**config.mk**
```make
export PLATFORM = ihp-sg13g2
export DESIGN_NAME = ship_sprite_drawer
export DESIGN_NICKNAME = d
export VERILOG_FILES = /design/src/rtl/game_pkg.sv /design/src/rtl/ship_sprite_rom.sv /design/src/rtl/ship_sprite_drawer.sv
export SDC_FILE = /design/constraint.sdc
export NUM_CORES = 1
export LEC_CHECK = 0
export BUFFER_PORTS_ARGS = -buffer_cell sg13g2_buf_2
export CAP_MARGIN = 25
export CORE_AREA = 35 35 156 159
export DETAILED_ROUTE_END_ITERATION = 12
export DIE_AREA = 0 0 191 194
export HOLD_SLACK_MARGIN = 0.1
export PLACE_DENSITY_LB_ADDON = 0.3
export SLEW_MARGIN = 25
export SYNTH_ARGS = -nofsm -noshare
export SYNTH_HDL_FRONTEND = slang
export SYNTH_HIERARCHICAL = 1
export SYNTH_SLANG_ARGS = --single-unit
```
**constraint.sdc**
```tcl
create_clock -name clock -period 1.7 [get_ports clock]
set_input_delay 0.085 -clock clock [delete_from_list [all_inputs] [get_ports clock]]
set_output_delay 0.085 -clock clock [all_outputs]
set_load 0.01 [all_outputs]
```
**src/rtl/game_pkg.sv**
```systemverilog
// Shared game constants: screen size, colours, ship sprite bitmap and drawer states.
package game_pkg;

    localparam int SCREEN_W = 160;
    localparam int SCREEN_H = 120;

    localparam logic [2:0] BLACK = 3'b000;
    localparam logic [2:0] WHITE = 3'b111;

    // Index 0 is the top row; within a byte the MSB is the leftmost column.
    localparam logic [0:7][7:0] SHIP_SPRITE = {
        8'h18, 8'h3C, 8'h7E, 8'hFF, 8'hFF, 8'h7E, 8'h3C, 8'h18
    };

    typedef enum logic [1:0] {
        ST_IDLE,
        ST_ERASE,
        ST_DRAW
    } draw_state_t;

endpackage

```
**src/rtl/ship_sprite_rom.sv**
```systemverilog
// Combinational lookup of one ship sprite bit by row and column.
module ship_sprite_rom
    import game_pkg::*;
(
    input  logic [2:0] r,
    input  logic [2:0] c,
    output logic       pix_bit
);

    assign pix_bit = SHIP_SPRITE[r][3'd7 - c];

endmodule

```
**src/rtl/ship_sprite_drawer.sv**
```systemverilog
// Erases the ship at its old position, then draws it at the new one, one registered pixel per cycle.
// done is registered so it only rises once the last pixel has left the output registers.
module ship_sprite_drawer
    import game_pkg::*;
#(
    parameter int SPRITE_W = 8,
    parameter int SPRITE_H = 8
) (
    input  logic       clock,
    input  logic       reset,
    input  logic       start,
    input  logic [7:0] oldX,
    input  logic [6:0] oldY,
    input  logic [7:0] newX,
    input  logic [6:0] newY,
    input  logic [2:0] shipColour,
    input  logic       skipErase,
    output logic [7:0] x,
    output logic [6:0] y,
    output logic [2:0] colour,
    output logic       writeEn,
    output logic       done
);

    localparam logic [5:0] P_LAST = 6'(SPRITE_W * SPRITE_H - 1);

    draw_state_t state_q, state_d;
    logic [5:0]  p_q, p_d;
    logic [7:0]  old_x_q, old_x_d, new_x_q, new_x_d;
    logic [6:0]  old_y_q, old_y_d, new_y_q, new_y_d;
    logic [2:0]  ship_col_q, ship_col_d;
    logic [7:0]  x_q, x_d;
    logic [6:0]  y_q, y_d;
    logic [2:0]  colour_q, colour_d;
    logic        wen_q, wen_d;
    logic        done_q, done_d;

    logic [2:0]  col_idx;
    logic [2:0]  row_idx;
    logic        sprite_bit;

    assign col_idx = p_q[2:0];
    assign row_idx = p_q[5:3];

    ship_sprite_rom u_rom (
        .r       (row_idx),
        .c       (col_idx),
        .pix_bit (sprite_bit)
    );

    always_comb begin
        state_d    = state_q;
        p_d        = p_q;
        old_x_d    = old_x_q;
        old_y_d    = old_y_q;
        new_x_d    = new_x_q;
        new_y_d    = new_y_q;
        ship_col_d = ship_col_q;
        x_d        = x_q;
        y_d        = y_q;
        colour_d   = BLACK;
        wen_d      = 1'b0;
        done_d     = 1'b0;

        case (state_q)
            ST_IDLE: begin
                p_d    = 6'd0;
                done_d = 1'b1;
                if (start) begin
                    old_x_d    = oldX;
                    old_y_d    = oldY;
                    new_x_d    = newX;
                    new_y_d    = newY;
                    ship_col_d = shipColour;
                    state_d    = skipErase ? ST_DRAW : ST_ERASE;
                    done_d     = 1'b0;
                end
            end
            ST_ERASE: begin
                x_d      = old_x_q + 8'(col_idx);
                y_d      = old_y_q + 7'(row_idx);
                colour_d = BLACK;
                wen_d    = 1'b1;
                p_d      = p_q + 6'd1;
                if (p_q == P_LAST) begin
                    state_d = ST_DRAW;
                end
            end
            ST_DRAW: begin
                x_d      = new_x_q + 8'(col_idx);
                y_d      = new_y_q + 7'(row_idx);
                colour_d = sprite_bit ? ship_col_q : BLACK;
                wen_d    = 1'b1;
                p_d      = p_q + 6'd1;
                if (p_q == P_LAST) begin
                    state_d = ST_IDLE;
                end
            end
            default: begin
                state_d = ST_IDLE;
                p_d     = 6'd0;
            end
        endcase
    end

    always_ff @(posedge clock) begin
        if (reset) begin
            state_q    <= ST_IDLE;
            p_q        <= 6'd0;
            old_x_q    <= 8'd0;
            old_y_q    <= 7'd0;
            new_x_q    <= 8'd0;
            new_y_q    <= 7'd0;
            ship_col_q <= BLACK;
            x_q        <= 8'd0;
            y_q        <= 7'd0;
            colour_q   <= BLACK;
            wen_q      <= 1'b0;
            done_q     <= 1'b1;
        end else begin
            state_q    <= state_d;
            p_q        <= p_d;
            old_x_q    <= old_x_d;
            old_y_q    <= old_y_d;
            new_x_q    <= new_x_d;
            new_y_q    <= new_y_d;
            ship_col_q <= ship_col_d;
            x_q        <= x_d;
            y_q        <= y_d;
            colour_q   <= colour_d;
            wen_q      <= wen_d;
            done_q     <= done_d;
        end
    end

    assign x       = x_q;
    assign y       = y_q;
    assign colour  = colour_q;
    assign writeEn = wen_q;
    assign done    = done_q;

endmodule

```
== Word-level counts from Yosys, hierarchy flattened ==
Memory sizes are Yosys's and may differ from the RTL's.
Index checks and enable logic that the tools add are counted.

* Output and inout port bits: 20
* Bits in read-only memories: 64
* Register bits: 61
* Input bits: 37
* Memories: 1

* Bitwise gates (word level): 4
* Equal/unequal tests: 6
* Muxes and demuxes: 14
* Order comparisons: 2
* Add/sub/neg operators: 6
* Reductions and logical operators: 7

{| class="wikitable"
|+ Memory list
! name !! words !! width !! read ports !! clocked after memory_dff !! write ports !! RTL line !! source
|-
| (name not given) || 8 || 8 || 1 || 0 || 0 || ship_sprite_rom.sv:10 || <nowiki>assign pix_bit = SHIP_SPRITE[r][3'd7 - c];</nowiki>
|}

{| class="wikitable"
|+ Operator list
! cell !! count
|-
| $add A8 B3 Y8 || 2
|-
| $mux W8 || 2
|-
| $pmux W8 S2 || 1
|-
| $add A7 B3 Y7 || 2
|-
| $pmux W7 S2 || 1
|-
| $mux W2 || 4
|-
| $add A6 B1 Y6 const B || 1
|-
| $eq A6 B6 Y1 const B || 1
|-
| $ne A2 B2 Y1 const B || 3
|-
| $pmux W2 S3 || 1
|-
| $ge A4 B4 Y1 const B || 1
|-
| $lt A3 B4 Y1 const B || 1
|-
| $mux W1 || 4
|-
| $not A3 Y4 || 1
|-
| $reduce_or A2 Y1 || 2
|-
| $bmux W1 S3 || 1
|-
| $not A1 Y1 || 3
|-
| $reduce_and A3 Y1 || 1
|-
| $reduce_or A3 Y1 || 1
|-
| $sub A3 B3 Y3 const A || 1
|-
| $eq A2 B1 Y1 const B || 1
|-
| $eq A2 B2 Y1 const B || 1
|-
| $logic_not A2 Y1 || 1
|-
| $reduce_and A2 Y1 || 1
|-
| $reduce_bool A2 Y1 || 1
|}

== Longest topological paths before layout ==
Gate-level depths: netlist of the first run.

* Word-level depth: 8
* Gate-level depth with buffers: 9

== Cells and area by module ==
The synthesis of the first run kept the hierarchy.

{| class="wikitable"
|+ Modules (own cells, without submodules)
! module !! cells each !! sequential area each (sq um) !! times used !! area each (sq um)
|-
| ship_sprite_drawer || 358 || 2988.3 || 1 || 5758.7
|-
| ship_sprite_rom || 21 || 0.0 || 1 || 201.4
|}

== Worst setup path after synthesis of the first run ==
Ideal clock, no wire load.

* Kind: reg2reg
* Start: register state_q[0]
* End: register x_q[4], in the netlist x[4]
* Path buffers: 2
* Arrival time: 1189 ps
* Setup slack: 385 ps
* Required time: 1574 ps
* Clock period less this slack: 1315 ps
* Stages on the path, launching flop included: 9
* Path through: dfrbpq_1 buf_8 nand2b_1 buf_4 mux2_1 o21ai_1 a221oi_1 mux2_1 o21ai_1

* Longest elaborated chain between the ends: 2

{| class="wikitable"
|+ Ends and longest elaborated chain
! what !! RTL line !! source
|-
| start: declaration || ship_sprite_drawer.sv:27 || <nowiki>draw_state_t state_q, state_d;</nowiki>
|-
| start signal: assignment || ship_sprite_drawer.sv:121 || <nowiki>state_q <= state_d;</nowiki>
|-
| $eq A2 B2 Y1 or $eq A2 B1 Y1 (tied branches) || ship_sprite_drawer.sv:65 || <nowiki>case (state_q)</nowiki>
|-
| $pmux W8 S2 or $reduce_bool A2 Y1 (tied branches) || - ||
|-
| end signal: assignment || ship_sprite_drawer.sv:115 || <nowiki>x_q <= 8'd0;</nowiki>
|-
| end signal: assignment || ship_sprite_drawer.sv:128 || <nowiki>x_q <= x_d;</nowiki>
|-
| end: declaration || ship_sprite_drawer.sv:32 || <nowiki>logic [7:0] x_q, x_d;</nowiki>
|}

Several ways; a longest one is shown, not always the timed one.
A chain may end at the register's enable or synchronous reset.

== Worst setup path in the final report of the first run ==
* Start: register state_q[0]
* End: register new_x_q[2]

* Longest elaborated chain between the ends: 2

{| class="wikitable"
|+ Ends and longest elaborated chain
! what !! RTL line !! source
|-
| $logic_not A2 Y1 || ship_sprite_drawer.sv:65 ||
|-
| $reduce_and A2 Y1 (no line) || - ||
|-
| end signal: assignment || ship_sprite_drawer.sv:125 || <nowiki>new_x_q <= new_x_d;</nowiki>
|-
| end: declaration || ship_sprite_drawer.sv:29 || <nowiki>logic [7:0] old_x_q, old_x_d, new_x_q, new_x_d;</nowiki>
|}

Every way passes these cells.

==> results.tsv, run 1 <==
stage	metric	value	unit
outcome	status	complete, but fails checks	
outcome	violated checks	max-fanout violations	
clock_network	Clock Latency Late Sink	330	ps
worst_setup_path	WP data required	1910	ps
synthesis	YS warnings	4	
worst_setup_path	crit-path cells	buf_1 -> nor2_1 -> nand2_1 -> buf_2 -> buf_2 -> nand2_1 -> a21oi_1 -> dlygate4sd3_1	
power	PwrDens	449	mW/mm^2
min_path	hold_sp	ship_col_q[2]	
clock_network	CTS tree	built	
global_routing	number of global-route vias before repair	3191	
sta	max-fanout violation count	1	
synthesis	#FFs+latches synth	61	
floorplanning	initial core utilization	0.407	
worst_setup_path	delay-heaviest family, CP	buffers and inverters	
floorplanning	row count	32	
worst_setup_path	Worst setup EP type	flop	
power	leak pwr	461	nW
clock_network	H-tree levels	4	
worst_setup_path	CP Class	reg2reg	
worst_setup_path	Buffers & Inverters on Critical Path	4	
floorplanning	IO Pins	57	
synthesis	Synth top cells by count	nand2_1 (96), dfrbpq_1 (61), a21oi_1 (50), nor2_1 (23)	
final_layout	fillers	836	
sta	Slew @ Worst Pin	265	ps
final_layout	Layout Area Growth over Synthesis	33.6	%
floorplanning	Die Ht	194	um
final_layout	# nets final	598	
synthesis	top_reg_cell synth	dfrbpq_1	
place	port buffer count	56	
final_layout	Final Cell Area	0.00796	mm^2
synthesis	Seq/Total Area, Yosys	0.501	
final_layout	footprint of the multi-input gates	0.00274	mm^2
clock_network	Clock Pin Slew Worst Setup and Hold Paths	30	ps
worst_setup_path	Reg-to-Reg Start	state_q[0]	
place	dpl ws	207	ps
route	DR iter-0 viols	128	
route	remaining antenna violation count	0	
sta	Final Hold Viols	0	
synthesis	Syn Std Cell Area	0.00596	mm^2
synthesis	area leader, netlist	dfrbpq_1	
clock_network	Longest Clk Path Bufs	2	
sta	Sum Neg Setup Slack	0	ps
final_layout	Core Util, Final	0.544	
synthesis	Mapped Avg Cell Area	15.7	um^2
global_routing	largest net degree at the start of global routing	17	
floorplanning	Tapcells	0	
clock_network	Num CTS Buffers	17	
worst_setup_path	FF-to-FF End	new_x_q[2]	
sta	max_slew headroom	0.894	
route	Via density	5.28	
floorplanning	CORE AREA	0.0146	mm^2
clock_network	Post-CTS Setup Bufs	0	
sta	RSZ-0062 raised after global routing	false	
sta	final number of setup-violating endpoints	0	
clock_network	clk root buf	buf_4	
min_path	Hold/Removal Path Class	reg2reg	
sta	share of the clock period used by the worst path	0.927	
sta	Slew Limit Fails	0	
sta	clock skew	4.02	ps
clock_network	CTS sink cnt	61	
power	Worst VDD drop	0.00897	V
synthesis	Area contributors post-synth	dfrbpq_1 (50%), nand2_1 (12%), a21oi_1 (7.6%)	
worst_setup_path	CP peak stage delay	380	ps
flow_run	max-cap violations	0	
route	via count	2966	
worst_setup_path	CP Max Fanout	8	
place	GP Congestion	0.500	
global_routing	initial antenna violation count	0	
final_layout	diodes inserted	0	
final_layout	share of layout cells above drive strength 1	0.141	
synthesis	Mapped Cells	379	
global_routing	global-route wire length before repair	19.9	mm
floorplanning	full die area	0.0371	mm^2
min_path	WHS Endpoint	colour[2]	
place	dpl hpwl	9.94	mm
clock_network	PostCTS Resize Cnt	0	
sta	fmax	634	MHz
clock_network	# hold bufs at CTS	36	
synthesis	most common cell in the synthesized netlist	nand2_1	
worst_setup_path	CP startpoint kind	flop	
sta	Final min period	1580	ps
worst_setup_path	R2R setup slack	120	ps
floorplanning	die width	191	um
route	# DRC	0	
worst_setup_path	Max stage delay cell, worst path	dlygate4sd3_1	
power	total power	3.58	mW
place	Post-Place Cell Area	0.00697	mm^2
route	drt wl/cell	22.6	um
worst_setup_path	worst reg2reg path depth	8	
route	final WL	12.7	mm
synthesis	synth unique cells	29	
synthesis	post-synth top area share	0.501	
route	Pre-antenna DRT Iters	4	
sta	Final WS setup	124	ps
min_path	Hold Path Depth	1	
final_layout	storage element area	0.00299	mm^2
global_routing	GRT Overall Usage	0.0473	
worst_setup_path	Worst EP arrival	1790	ps
global_routing	total grt overflow	0	
## layout make-up
class	count	area share
Inverter	7	0.00547
Clock inverter	3	0.00205
Clock buffer	17	0.0492
Multi-Input combinational cell	288	0.344
Sequential cell	61	0.375
Timing Repair Buffer	125	0.169
Tie cell	61	0.0556
## worst max-delay path by stage
stage               slack, ps  cells after the start    endpoint       start
floorplan                 390                      8        x[4]  state_q[0]
global placement          280                      6        x[4]  state_q[1]
detailed placement        210                      6        x[4]  state_q[1]
CTS                       150                      8  new_x_q[2]  state_q[0]
global route               30                      8  new_x_q[2]  state_q[0]
finish                    120                      8  new_x_q[2]  state_q[0]
## cell usage in the layout, fill, tap and decap left out, drive strengths merged
cell,n
or3,1
nand4,3
nand3,4
nor2,23
a221oi,4
nor3,8
nand3b,1
xor2,3
inv,10
and3,1
or2,6
dfrbpq,61
tiehi,61
buf,106
nand2b,8
nand2,96
xnor2,16
dlygate4sd3,36
a21oi,51
a22oi,5
a21o,3
and2,14
o21ai,17
nor2b,5
mux2,19
## stage by stage
step | cells | hold WS, ps
final | 562 | 275
after global routing | 562 | 274
after CTS | 562 | 278
after detailed placement | 506 | 255
after global placement | 506 | 252
after floorplan | 439 | 191
## routing by layer
metal   GRT usage  routed length [um]
Metal5          0                   0
Metal4          0                 147
Metal3     0.0771                5760
Metal2      0.116                6800
## cell families after synthesis
group,count (synthesis),share of synthesized area
other cells,1,0.00122
flops,61,0.501
xor+xnor,19,0.0463
simple gates,170,0.225
mux,19,0.0578
compound gates,80,0.130
buf+inv,29,0.0384
## power by group
group / internal [mW] / switching (mW)
logic: 0.178 / 0.186
registers: 2.05 / 0.0381
clock network: 0.713 / 0.412
## sequential cells by signal, indices dropped and copies added (netlist names)
| name | count |
|---|---|
| done | 1 |
| writeEn | 1 |
| y | 7 |
| p_q | 6 |
| ship_col_q | 3 |
| new_x_q | 8 |
| new_y_q | 7 |
| colour | 3 |
| x | 8 |
| old_y_q | 7 |
| state_q | 2 |
| old_x_q | 8 |
Note: power is estimated with default switching activity, not from simulation.
==> inputs of run 2 (changes only) <==
--- a/config.mk
+++ b/config.mk
@@ -11,7 +11,7 @@
 export DETAILED_ROUTE_END_ITERATION = 12
 export DIE_AREA = 0 0 191 194
 export HOLD_SLACK_MARGIN = 0.1
-export PLACE_DENSITY_LB_ADDON = 0.3
+export PLACE_DENSITY = 0.58
 export SLEW_MARGIN = 25
 export SYNTH_ARGS = -nofsm -noshare
 export SYNTH_HDL_FRONTEND = slang
==> run 2 against run 1 <==
Compared with the run above: register-to-register slack improved by 70 ps; worst setup slack improved by 68 ps; flip-flop and latch count did not move; cell area rose by 1.1%; maximum frequency rose by 4.5%; worst hold slack got worse by 170 ps; sequential share of layout area fell by 0.42 points; final cell count rose by 0.89%; the run still ends with max-fanout violations unresolved; sequential power barely moved.
==> results.tsv, run 2 (synthesis gave the netlist of run 1 again) <==
stage	metric	value	unit	change
global_routing	largest net degree at the start of global routing	17		unchanged
power	share of power burned in registers	0.584		about the same
route	via count	2967		+0.034%
clock_network	CTS sink cnt	61		unchanged
place	dpl hpwl	9.88	mm	-0.61%
worst_setup_path	CP endpoint	x[4]		
global_routing	initial antenna violation count	0		unchanged
clock_network	Clock Latency Late Sink	330	ps	about the same
final_layout	Layout Area Growth over Synthesis	35.1	%	
clock_network	PostCTS Resize Cnt	0		unchanged
power	sw frac	0.175		-0.00277
route	DR iter-0 viols	82		-36%
floorplanning	die width	191	um	unchanged
power	Comb power frac	0.104		+0.002
flow_run	max-cap violations	0		unchanged
floorplanning	Tapcells	0		unchanged
power	net switching power	0.626	mW	-1.5%
sta	max_slew headroom	0.891		-0.00355
clock_network	clk root buf	buf_4		
sta	Final WS setup	192	ps	+68.5 ps
final_layout	share of layout cells above drive strength 1	0.134		-0.00653
route	drt wl/cell	22.1	um	-2.3%
power	Worst VDD drop	0.00881	V	-1.7%
clock_network	# hold bufs at CTS	41		+14%
sta	clock skew	5.37	ps	+1.35 ps
floorplanning	IO Pins	57		unchanged
global_routing	number of global-route vias before repair	3172		-0.60%
outcome	violated checks	max-fanout violations		
route	Pre-antenna DRT Iters	4		unchanged
final_layout	# nets final	603		+0.84%
worst_setup_path	CP startpoint kind	flop		
power	clock power share	0.312		-0.003
clock_network	Longest Clk Path Bufs	2		unchanged
route	final WL	12.5	mm	-1.4%
power	PwrDens	444	mW/mm^2	-1.1%
route	# DRC	0		unchanged
sta	Sum Neg Setup Slack	0	ps	unchanged
route	remaining antenna violation count	0		unchanged
min_path	Hold/Removal Path Class	in2reg		
sta	Final Hold Viols	0		unchanged
worst_setup_path	worst reg2reg path depth	6		-2
global_routing	GRT Overall Usage	0.0466		-0.000657
worst_setup_path	R2R setup slack	190	ps	+70 ps
floorplanning	full die area	0.0371	mm^2	unchanged
worst_setup_path	FF-to-FF End	x[4]		
sta	fmax	663	MHz	+4.5%
route	Via density	5.23		-0.85%
sta	max-fanout violation count	1		unchanged
clock_network	Num CTS Buffers	17		unchanged
power	P_int	2.95	mW	+0.36%
worst_setup_path	WP data required	1900	ps	about the same
sta	Slew Limit Fails	0		unchanged
place	port buffer count	56		unchanged
worst_setup_path	Worst EP arrival	1710	ps	-80 ps
outcome	status	complete, but fails checks		
final_layout	diodes inserted	0		unchanged
floorplanning	row count	32		unchanged
clock_network	Post-CTS Setup Bufs	0		unchanged
worst_setup_path	CP Class	reg2reg		
worst_setup_path	Reg-to-Reg Start	state_q[1]		
final_layout	most frequent cells in the layout	nand2_1 (96), dfrbpq_1 (61), tiehi (61)		
floorplanning	Die Ht	194	um	unchanged
sta	Slew @ Worst Pin	274	ps	+8.89 ps
sta	Final min period	1510	ps	-68.5 ps
global_routing	total grt overflow	0		unchanged
clock_network	Clock Pin Slew Worst Setup and Hold Paths	30	ps	about the same
place	dpl ws	219	ps	+11.2 ps
place	GP Congestion	0.509		+1.8%
global_routing	global-route wire length before repair	19.5	mm	-2.0%
floorplanning	CORE AREA	0.0146	mm^2	unchanged
worst_setup_path	CP Max Fanout	7		-1
clock_network	H-tree levels	4		unchanged
clock_network	CTS tree	built		
sta	share of the clock period used by the worst path	0.887		-0.0403
final_layout	commonest non-fill, non-tap cell in the layout	nand2_1		
worst_setup_path	Crit. Startpoint	state_q[1]		
floorplanning	initial core utilization	0.407		unchanged
sta	RSZ-0062 raised after global routing	false		
power	leak pwr	454	nW	-1.4%
sta	final number of setup-violating endpoints	0		unchanged
worst_setup_path	Worst setup EP type	flop		
[run 2: power by group through the flow]
| stage | clock [mW] | sequential [mW] | combinational, mW |
|---|---|---|---|
| after floorplan | 0 | 2.10 | 0.201 |
| after global placement | 0 | 2.11 | 0.311 |
| after detailed placement | 0 | 2.11 | 0.314 |
| after CTS | 1.14 | 2.09 | 0.374 |
| after global routing | 1.20 | 2.09 | 0.416 |
| final | 1.12 | 2.09 | 0.374 |
[run 2: worst min-delay path by stage]
stage               cells after the start     startpoint             to  slack [ps]
floorplan                               2        newX[0]     new_x_q[0]         190
global placement                        3        newX[2]     new_x_q[2]         260
detailed placement                      3  shipColour[1]  ship_col_q[1]         260
CTS                                     3          reset           y[1]         110
global route                            3          reset     old_y_q[0]         120
finish                                  3          reset           y[1]         110
[run 2: metal layers]
layer / vias up / wire length (um) / global-route usage
Metal4: 0 / 118 / 0
Metal5: - / 0 / 0
Metal2: 1314 / 6310 / 0.104
Metal1: 1627 / - / -
Metal3: 26 / 6100 / 0.0841
[run 2: area by class of cell]
class	instances	area [um^2]
Clock inverter	3	16.3
Tie cell	61	443
Inverter	7	43.5
Timing Repair Buffer	130	1430
Fill cell	837	6580
Multi-Input combinational cell	288	2740
Clock buffer	17	392
Sequential cell	61	2990
[run 2: critical path, cell delays in order, from the launching register on]
cell and delay [ps]:
dfrbpq_1 210, nand2b_1 260, mux2_1 250, a22oi_1 170, a221oi_1 250, mux2_1 210, o21ai_1 40
[run 2: through the flow]
step | std cells | area [um^2] | utilization | power (mW) | hold slack (ps)
2_1_floorplan | 439 | 6400 | - | 2.30 | 191
3_3_place_gp | 506 | 6970 | 0.477 | 2.42 | 256
3_5_place_dp | 506 | 6970 | 0.477 | 2.42 | 261
4_1_cts | 567 | 8050 | 0.550 | 3.61 | 105
5_1_grt | 567 | 8050 | 0.550 | 3.71 | 116
6_report | 567 | 8050 | 0.550 | 3.58 | 109
==> inputs of run 3 (changes only) <==
--- a/config.mk
+++ b/config.mk
@@ -8,9 +8,11 @@
 export BUFFER_PORTS_ARGS = -buffer_cell sg13g2_buf_2
 export CAP_MARGIN = 25
 export CORE_AREA = 35 35 156 159
+export CTS_BUF_LIST = sg13g2_buf_8
 export DETAILED_ROUTE_END_ITERATION = 12
 export DIE_AREA = 0 0 191 194
 export HOLD_SLACK_MARGIN = 0.1
+export MAX_ROUTING_LAYER = Metal4
 export PLACE_DENSITY = 0.58
 export SLEW_MARGIN = 25
 export SYNTH_ARGS = -nofsm -noshare
==> run 3 against run 2 <==
Compared with the run above: the flow still finishes with violations (max-fanout violations); clock-buffer cell count stayed put; sequential share of layout area rose by 0.26 points; critical path depth is the same; register-to-register slack is essentially flat; clock skew grew 5.6 ps; via count is 1.7% lower; worst hold slack improved by 160 ps; total power rose by 0.24%; non-clock buffer count shrank 4; first-iteration DRC count grew 16%; combinational power decreased by 2%; largest cell class unchanged; largest power group unchanged.
==> results.tsv, run 3 (synthesis gave the netlist of run 1 again) <==
stage	metric	value	unit	change
floorplanning	full die area	0.0371	mm^2	unchanged
sta	max-fanout violation count	1		unchanged
floorplanning	die width	191	um	unchanged
final_layout	Core Util, Final	0.547		-0.00384
sta	worst hold margin	268	ps	+159 ps
route	via count	2916		-1.7%
power	PwrDens	448	mW/mm^2	+0.95%
outcome	violated checks	max-fanout violations		
place	Post-Place Cell Area	0.00697	mm^2	unchanged
worst_setup_path	Worst EP arrival	1600	ps	-110 ps
route	Pre-antenna DRT Iters	4		unchanged
final_layout	Final Cell Area	0.00800	mm^2	-0.70%
route	final WL	12.5	mm	-0.14%
clock_network	Clock Pin Slew Worst Setup and Hold Paths	30	ps	about the same
worst_setup_path	Max stage delay cell, worst path	nand2b_1		
clock_network	CTS tree	built		
route	Via density	5.18		-1.0%
clock_network	Longest Clk Path Bufs	2		unchanged
place	port buffer count	56		unchanged
global_routing	initial antenna violation count	0		unchanged
outcome	status	complete, but fails checks		
floorplanning	IO Pins	57		unchanged
sta	Final WS setup	185	ps	-7.43 ps
floorplanning	CORE AREA	0.0146	mm^2	unchanged
sta	max_slew headroom	0.890		-0.00101
final_layout	share of layout cells above drive strength 1	0.135		+0.000952
worst_setup_path	CP startpoint kind	flop		
worst_setup_path	CP Max Fanout	7		unchanged
sta	share of the clock period used by the worst path	0.891		+0.00437
clock_network	clk root buf	buf_8		
final_layout	commonest non-fill, non-tap cell in the layout	nand2_1		
clock_network	Clock Latency Late Sink	230	ps	-100 ps
floorplanning	Die Ht	194	um	unchanged
worst_setup_path	WP data required	1790	ps	-110 ps
sta	Sum Neg Setup Slack	0	ps	unchanged
min_path	Hold/Removal Path Class	reg2reg		
sta	clock skew	11.0	ps	+5.64 ps
route	remaining antenna violation count	0		unchanged
global_routing	global-route wire length before repair	19.4	mm	-0.45%
worst_setup_path	CP Class	reg2reg		
floorplanning	initial core utilization	0.407		unchanged
place	GP Congestion	0.630		+24%
floorplanning	Tapcells	0		unchanged
worst_setup_path	crit-path cells	nand2b_1 -> mux2_1 -> a22oi_1 -> a221oi_1 -> mux2_1 -> o21ai_1		
worst_setup_path	CP peak stage delay	270	ps	about the same
clock_network	Num CTS Buffers	17		unchanged
global_routing	largest net degree at the start of global routing	17		unchanged
sta	final number of setup-violating endpoints	0		unchanged
clock_network	PostCTS Resize Cnt	0		unchanged
place	dpl hpwl	9.88	mm	unchanged
floorplanning	row count	32		unchanged
sta	Final Hold Viols	0		unchanged
final_layout	Layout Area Growth over Synthesis	34.2	%	
final_layout	diodes inserted	0		unchanged
final_layout	# nets final	599		-0.66%
route	# DRC	0		unchanged
route	drt wl/cell	22.2	um	+0.57%
flow_run	max-cap violations	0		unchanged
sta	RSZ-0062 raised after global routing	false		
clock_network	H-tree levels	4		unchanged
power	Worst VDD drop	0.00867	V	-1.6%
global_routing	total grt overflow	0		unchanged
global_routing	GRT Overall Usage	0.0646		+0.0180
global_routing	number of global-route vias before repair	3188		+0.50%
power	leak pwr	457	nW	+0.59%
route	DR iter-0 viols	95		+16%
worst_setup_path	Most common cell on crit path	mux2_1		
sta	fmax	660	MHz	-0.49%
worst_setup_path	Worst setup EP type	flop		
sta	Slew Limit Fails	0		unchanged
final_layout	most frequent cells in the layout	nand2_1 (96), dfrbpq_1 (61), tiehi (61)		
clock_network	CTS sink cnt	61		unchanged
sta	Final min period	1520	ps	+7.43 ps
sta	Slew @ Worst Pin	277	ps	+2.54 ps
place	dpl ws	219	ps	unchanged
==> run 3: per-layer routing <==
| layer | GRT usage | vias up | part of all wire | routed length (um) |
|---|---|---|---|---|
| Metal5 | - | - | 0 | 0 |
| Metal4 | 0 | 0 | 0.011 | 139 |
| Metal3 | 0.0843 | 22 | 0.49 | 6110 |
| Metal2 | 0.104 | 1276 | 0.50 | 6260 |
| Metal1 | - | 1618 | - | - |
==> run 3: cell type report <==
| class | instances | area, um^2 |
|---|---|---|
| inverters | 7 | 43.5 |
| flip-flops and latches | 61 | 2990 |
| multi-input cells | 288 | 2740 |
| tie cells | 61 | 443 |
| clock inverters | 3 | 16.3 |
| clock buffers | 17 | 401 |
| repair buffers | 126 | 1370 |
| fillers | 841 | 6640 |
==> run 3: repair_timing <==
action / 4_1_cts / 5_1_grt
setup buffers: 0 / 0
hold buffers: 36 / 1
endpoints found under the hold margin: 35 / 1
==> run 3: report_power, final <==
| group | internal (mW) | switching, mW | total (mW) |
|---|---|---|---|
| Combinational | 0.182 | 0.184 | 0.366 |
| Sequential | 2.05 | 0.0379 | 2.09 |
| Clock | 0.730 | 0.401 | 1.13 |
| Total | 2.96 | 0.622 | 3.59 |
==> run 3: path summary, 6_finish.rpt <==
kind            startpoint        end  slack, ps  cells after the start
max reg2reg     state_q[0]       x[4]        180                      6
min          ship_col_q[1]  colour[1]        270                      1
max             state_q[0]       x[4]        180                      6
min reg2reg  ship_col_q[1]  colour[1]        270                      1
==> run 3: worst max-delay path: cells and delay by family (launching register included) <==
kind            cells  cell delay [ps]
mux                 2              460
compound gates      3              460
flops               1              190
simple gates        1              270
==> run 3: per-stage QoR <==
stage	total power, mW	std cells
2_1_floorplan	2.30	439
3_3_place_gp	2.42	506
3_5_place_dp	2.42	506
4_1_cts	3.62	562
5_1_grt	3.72	563
6_report	3.59	563
